`src/rtl/arb_pkg.sv`:
```
// ---------------------------------------------------------------------------
// arb_pkg
// Shared types and constants for the 8-way resource arbiter.
//   arb_state_t : FSM state (IDLE = no owner, BUSY = an owner holds the grant)
//   N_REQ, ID_W : requester count and grant index width
//   onehot()    : binary index -> one-hot request/grant vector
// ---------------------------------------------------------------------------
package arb_pkg;

    localparam int N_REQ = 8;
    localparam int ID_W  = 3;

    typedef enum logic {
        IDLE = 1'b0,
        BUSY = 1'b1
    } arb_state_t;

    function automatic logic [N_REQ-1:0] onehot(input logic [ID_W-1:0] id);
        logic [N_REQ-1:0] v;
        v = '0;
        v[id] = 1'b1;
        return v;
    endfunction

endpackage

```
`src/rtl/arb_pick_encoder.sv`:
```
// ---------------------------------------------------------------------------
// arb_pick_encoder
// Combinational winner selection among eligible requesters.
//   req_masked : eligible request bits (owner / timed-out bits already removed)
//   rr_ptr     : round-robin search start index
//   mode       : 0 = round-robin from rr_ptr (wrapping 7->0), 1 = highest index
//   pick_id    : selected index (meaningful only when pick_valid=1)
//   pick_valid : at least one eligible request
// ---------------------------------------------------------------------------
module arb_pick_encoder
    import arb_pkg::*;
(
    input  logic [N_REQ-1:0] req_masked,
    input  logic [ID_W-1:0]  rr_ptr,
    input  logic             mode,
    output logic [ID_W-1:0]  pick_id,
    output logic             pick_valid
);

    // Rotate so that bit rr_ptr lands at position 0; the lowest set bit of
    // the rotated vector is then the first requester at or after rr_ptr.
    logic [N_REQ-1:0] rotated;

    generate
        for (genvar gi = 0; gi < N_REQ; gi++) begin : g_rot
            logic [ID_W-1:0] src;
            assign src         = rr_ptr + ID_W'(gi);
            assign rotated[gi] = req_masked[src];
        end
    endgenerate

    logic [ID_W-1:0] rot_first;
    logic [ID_W-1:0] high_id;

    always_comb begin
        rot_first = '0;
        for (int i = N_REQ - 1; i >= 0; i--) begin
            if (rotated[i]) begin
                rot_first = ID_W'(i);
            end
        end
    end

    always_comb begin
        high_id = '0;
        for (int i = 0; i < N_REQ; i++) begin
            if (req_masked[i]) begin
                high_id = ID_W'(i);
            end
        end
    end

    // Un-rotate: adding rr_ptr back wraps naturally in ID_W bits.
    assign pick_id    = mode ? high_id : (rot_first + rr_ptr);
    assign pick_valid = |req_masked;

endmodule

```
`config.mk`:
```
export PLATFORM = asap7
export DESIGN_NAME = arb_pick_encoder
export DESIGN_NICKNAME = d
export VERILOG_FILES = /design/src/rtl/arb_pkg.sv /design/src/rtl/arb_pick_encoder.sv
export SDC_FILE = /design/constraint.sdc
export NUM_CORES = 1
export LEC_CHECK = 0
export ABC_AREA = 1
export BUFFER_PORTS_ARGS = -buffer_cell BUFx4_ASAP7_75t_R
export CORE_UTILIZATION = 50
export CORNER = BC
export DETAILED_ROUTE_END_ITERATION = 10
export GPL_ROUTABILITY_DRIVEN = 0
export PLACE_DENSITY = 0.78
export SLEW_MARGIN = 10
export SYNTH_ARGS = -nofsm -noshare
export SYNTH_HDL_FRONTEND = slang
export SYNTH_SLANG_ARGS = --single-unit
```
`constraint.sdc`:
```
# times in ps, capacitances in fF
create_clock -name vclk -period 600
set_clock_uncertainty 20 [all_clocks]
set_input_delay 60 -clock vclk [all_inputs]
set_output_delay 60 -clock vclk [all_outputs]
set_load 2 [all_outputs]
```
==> results of run 1 <==
[power breakdown]
group	internal, mW	switching, mW	total [mW]
clock	0	0	0
combinational	0.0194	0.0252	0.0446
sequential	0	0	0
total	0.0194	0.0252	0.0446
[per-stage QoR]
stage          hold slack [ps]  setup WS, ps  utilization, %  power, mW
2_1_floorplan              108           238               -     0.0377
3_3_place_gp               143           192            62.4     0.0443
3_5_place_dp               143           190            62.4     0.0448
4_1_cts                    143           189            62.4     0.0449
5_1_grt                    144           176            62.4     0.0467
6_report                   143           188            62.4     0.0446
[cells in the final DEF, fill, tap and decap left out]
master / synthesis / routed
AND2x2: 3 / 3
AND3x1: 3 / 3
AND3x2: 1 / 1
AND3x4: 1 / 1
AO21x1: 2 / 2
AO21x2: 2 / 2
AOI21x1: 10 / 10
BUFx4: 0 / 16
FAx1: 1 / 1
INVx1: 12 / 12
INVx5: 1 / 1
NAND2x1: 24 / 24
NAND2x2: 4 / 4
NOR2x1: 15 / 15
NOR2x2: 1 / 1
OA211x2: 1 / 1
OA21x2: 3 / 3
OAI21x1: 18 / 18
OR5x1: 1 / 1
XNOR2x1: 1 / 1
XNOR2x2: 2 / 2
XOR2x2: 5 / 5
[critical path: stages]
cell and delay, ps:
BUFx4 32, INVx5 17, NAND2x1 13, NAND2x1 11
NOR2x1 9, NOR2x1 14, NAND2x1 7, OA21x2 15
AOI21x1 9, OAI21x1 11, NAND2x1 14, NOR2x1 14
FAx1 21, XOR2x2 31, XNOR2x1 17, OAI21x1 8
BUFx4 20
[area by class of cell]
class / instances / area [um2] / area share [%]
Inverter: 13 / 0.627 / 4.51
Multi-Input combinational cell: 98 / 10.7 / 76.6
Tap cell: 34 / 0.991 / 7.13
Timing Repair Buffer: 16 / 1.63 / 11.7
[final timing paths]
check,from,to
hold / removal,mode,pick_id[2]
setup / recovery,rr_ptr[0],pick_id[2]
[routing by layer]
| metal | wire (um) | vias up |
|---|---|---|
| M7 | 0 | - |
| M6 | 0 | 0 |
| M5 | 3 | 0 |
| M4 | 17 | 4 |
| M3 | 105 | 41 |
| M2 | 75 | 472 |
| M1 | - | 393 |
[Yosys cell counts, drive strengths merged]
library cell | number | area share, %
OA21 | 3 | 2.6
FA | 1 | 1.7
XNOR2 | 3 | 4.1
AND3 | 5 | 4.8
XOR2 | 5 | 6.7
NAND2 | 28 | 22
OR5 | 1 | 0.98
BUF | 3 | 5.6
OAI21 | 18 | 18
AOI21 | 10 | 9.8
INV | 13 | 5.2
NOR2 | 16 | 12
OA211 | 1 | 0.98
AND2 | 3 | 2.2
AO21 | 4 | 3.2
[logic make-up after synthesis]
| kind of cell | after synthesis | synth area share (%) |
|---|---|---|
| simple gates | 53 | 42.6 |
| fa+ha+maj | 1 | 1.71 |
| xor+xnor | 8 | 10.9 |
| buf+inv | 16 | 10.9 |
| compound gates | 36 | 34.0 |
==> qor.csv, run 1 <==
metric;value;unit
m2_usage;11.9;%
arrival;332;ps
fin_area;13.9;um2
grt_usage;5.50;%
crit_type;primary input to output port;
syn_avg_cell_area;0.105;um2
design.seq.count;0;
synth_nets;127;
ys_types;23;
holdPathStages;3;
leakagePower;8.95;nW
max_cap_viol_count;0;
first_global_vias;883;
initial_core_util;53.6;%
slew_headroom;83.4;%
postCtsHoldBufs;0;
max_freq;2430;MHz
post_dp_cell_area;13.9;um2
finalSetupViolCount;0;
first_pass_iters;2;
m4_usage;1.37;%
postRouteAntennaNets;0;
ioPinCount;16;
period_share;68.6;%
vdd_drop_max;0.000861;V
viasPerCell;5.65;
synth_area;12.0;um2
worstPathRequired;520;ps
core.rowCount;17;
fill_cells;142;
cts_setup_buffers;0;
finalMaxSlewViolations;0;
status;finished clean;
grt_max_degree;19;
grt_overflow;0;
wl_per_cell;1.25;um
dieArea;47.5;um2
first_iter_violations;8;
nNetsFinal;142;
hold_path.class;primary input to output port;
worstPathMaxFanout;18;
finalCriticalPeriod;412;ps
seqCellArea;0;um2
fin_cells;161;
cts_resized;0;
end_kind;output port;
wirelength;201;um
antenna_cells;0;
cp-start-kind;primary input;
yosys_warnings;1;
post-route-drc-count;0;
grt_pass1_wl;364;um
tightest_slew;53.0;ps
hold_viol;0;
setup_tns;0;ps
power_density;3210;mW/mm2
die_w;6.89;um
clock_buffers;0;
port_buffers;16;
synthToLayoutAreaGrowth;16.3;%
dieHeight;6.89;um
rsz0062_at_grt;false;
use_m3;12.5;%
coreArea;22.3;um2
top_usage_layer;M3;
netlist_instances;114;
vias;910;
yosysSeqAreaShare;0;%
drive_above_1_share;31.5;%
dpl.cell_count;161;
hpwlAfterDp;185;um
Power figures use the tool's default switching activity.
==> run 2, diff against run 1 <==
- ABC_AREA: 1 -> 0
- PLACE_DENSITY: 0.78 -> 0.81
- clock period: 600 -> 345 ps (I/O delays scaled with it)
==> run 2 against run 1 <==
Final cell count up 7.5%; synthesized cell count down 4.4%; critical path depth down 4; non-clock buffer count up 19; global-route usage up 1.5 points; critical path type unchanged.
==> qor.csv, run 2 <==
metric;value;unit
status;finished clean;
grt_pass1_wl;427;um
period_share;97.1;%
multi_input_area;10.3;um2
fill_cells;119;
netlist_top_cells_count;18 x OA211x2, 14 x NAND2x1, 12 x INVx1, 12 x OR3x1, 9 x NOR3x1;
viasPerCell;6.41;
finalMaxSlewViolations;0;
ys_types;28;
end_kind;output port;
postRouteAntennaNets;0;
yosysTopAreaCellShare;18.4;%
synth_most_common_cell;OA211x2;
synthToLayoutAreaGrowth;36.9;%
cp_top_family;compound AO/OA/AOI/OAI gates;
worstPathMaxFanout;8;
hpwlAfterDp;211;um
max_cap_viol_count;0;
vias;1109;
yosysSeqAreaShare;0;%
first_pass_iters;4;
hold_path.class;primary input to output port;
fin_cells;173;
path_buf_inv;3;
worstPathRequired;291;ps
netlist_instances;109;
mostFrequentLayoutCells;18 x OA211x2, 17 x BUFx3, 14 x NAND2x1;
design.seq.count;0;
core.rowCount;17;
finalCriticalPeriod;335;ps
dieHeight;6.78;um
first_global_vias;1087;
yosysTopAreaCell;OA211x2;
holdPathStages;3;
slew_headroom;90.1;%
tightest_slew;31.6;ps
rsz0062_at_grt;false;
hold_viol;0;
dieArea;45.9;um2
max_stage_delay;29;ps
max_freq;2990;MHz
syn_avg_cell_area;0.105;um2
port_buffers;16;
ioPinCount;16;
drive_above_1_share;51.1;%
fin_area;15.6;um2
postCtsHoldBufs;0;
nNetsFinal;154;
dpl.cell_count;173;
coreArea;21.8;um2
yosys_warnings;1;
power_density;5650;mW/mm2
seqCellArea;0;um2
grt_usage;7.01;%
cp-start-kind;primary input;
grt_overflow;0;
vdd_drop_max;0.00167;V
final_common_cell;OA211x2;
slowest_stage;OA211x2;
cts_setup_buffers;0;
clock_buffers;0;
antenna_cells;0;
initial_core_util;52.3;%
leakagePower;10.8;nW
die_w;6.78;um
post-route-drc-count;0;
synth_area;11.4;um2
wl_per_cell;1.40;um
wirelength;242;um
finalSetupViolCount;0;
synth_area_leaders;OA211x2 18%, NOR3x1 13%, NAND2x1 11%;
fin_hold_ws;96.7;ps
first_iter_violations;10;
worstPathCellList;BUFx4f > BUFx6f > OA211x2 > OA21x2 > OR4x1 > AO221x1 > NAND2x1 > AND4x2 > FAx1 > XNOR2x2 > XNOR2x1 > AOI21x1 > BUFx4f;
crit_type;primary input to output port;
post_dp_cell_area;15.2;um2
arrival;280;ps
cp.depth;13;
grt_max_degree;20;
cpMostUsedCell;BUFx4f;
synth_nets;122;
run 2: cell count changes in the layout (fill, tap and decap cells not counted), sizes merged, moves of 6 or more:
cell and delta:
OA211 +17, NAND2 -14, OR4 +6, BUF +19
OR3 +12, NOR2 -14, OAI21 -18, AOI21 -9
NOR3 +9
run 2: worst paths after layout:
check | end | start | slack, ps
worst max-delay path | pick_id[2] | rr_ptr[1] | 10
worst min-delay path | pick_valid | req_masked[2] | 97
run 2: stage by stage:
stage / power (mW) / TNS [ps] / utilization [%] / setup WS [ps]
after CTS: 0.0866 / 0 / 70.3 / 0.0556
final: 0.0883 / 0 / 71.7 / 10.0
after global routing: 0.0916 / 0 / 71.7 / 2.73
after detailed placement: 0.0857 / -13.1 / 69.7 / -12.3
after floorplan: 0.0622 / 0 / - / 28.9
after global placement: 0.0848 / -9.78 / 69.7 / -9.78
run 2: timing repair:
action                                  4_1_cts  5_1_grt
resized for setup                             6        5
pin swaps                                     3        9
endpoints found under the setup margin        2        1
run 2: kinds of logic (layout without fill, tap and decap cells):
| kind of cell | Yosys count | in the layout | synth area share, % |
|---|---|---|---|
| xor+xnor | 8 | 8 | 11.4 |
| fa+ha+maj | 1 | 1 | 1.79 |
| buf+inv | 18 | 48 | 9.58 |
| simple gates | 54 | 54 | 48.8 |
| compound gates | 28 | 28 | 28.5 |
run 2: area by class of cell:
class / count / area share, %
Multi-Input combinational cell: 91 / 66.0
Timing Repair Buffer: 35 / 23.8
Tap cell: 34 / 6.34
Inverter: 13 / 3.82
run 2: where the power goes:
group	internal [mW]	leakage (nW)	total [mW]	switching, mW
combinational	0.0489	10.8	0.0883	0.0393
sequential	0	0	0	0
clock	0	0	0	0
run 2: worst min-delay path, stage by stage:
cell and delay (ps):
BUFx4 16, OR5x1 14, BUFx4 18
run 2: metal layers:
layer | track usage (%) | share of wire [%] | routed length, um | up-vias
M1 | - | - | - | 460
M2 | 15.4 | 37 | 90 | 596
M3 | 16.1 | 54 | 131 | 44
M4 | 1.15 | 6.2 | 15 | 9
M5 | 0.690 | 1.7 | 4 | 0
M6 | 0 | 0 | 0 | 0
M7 | 0 | 0 | 0 | -
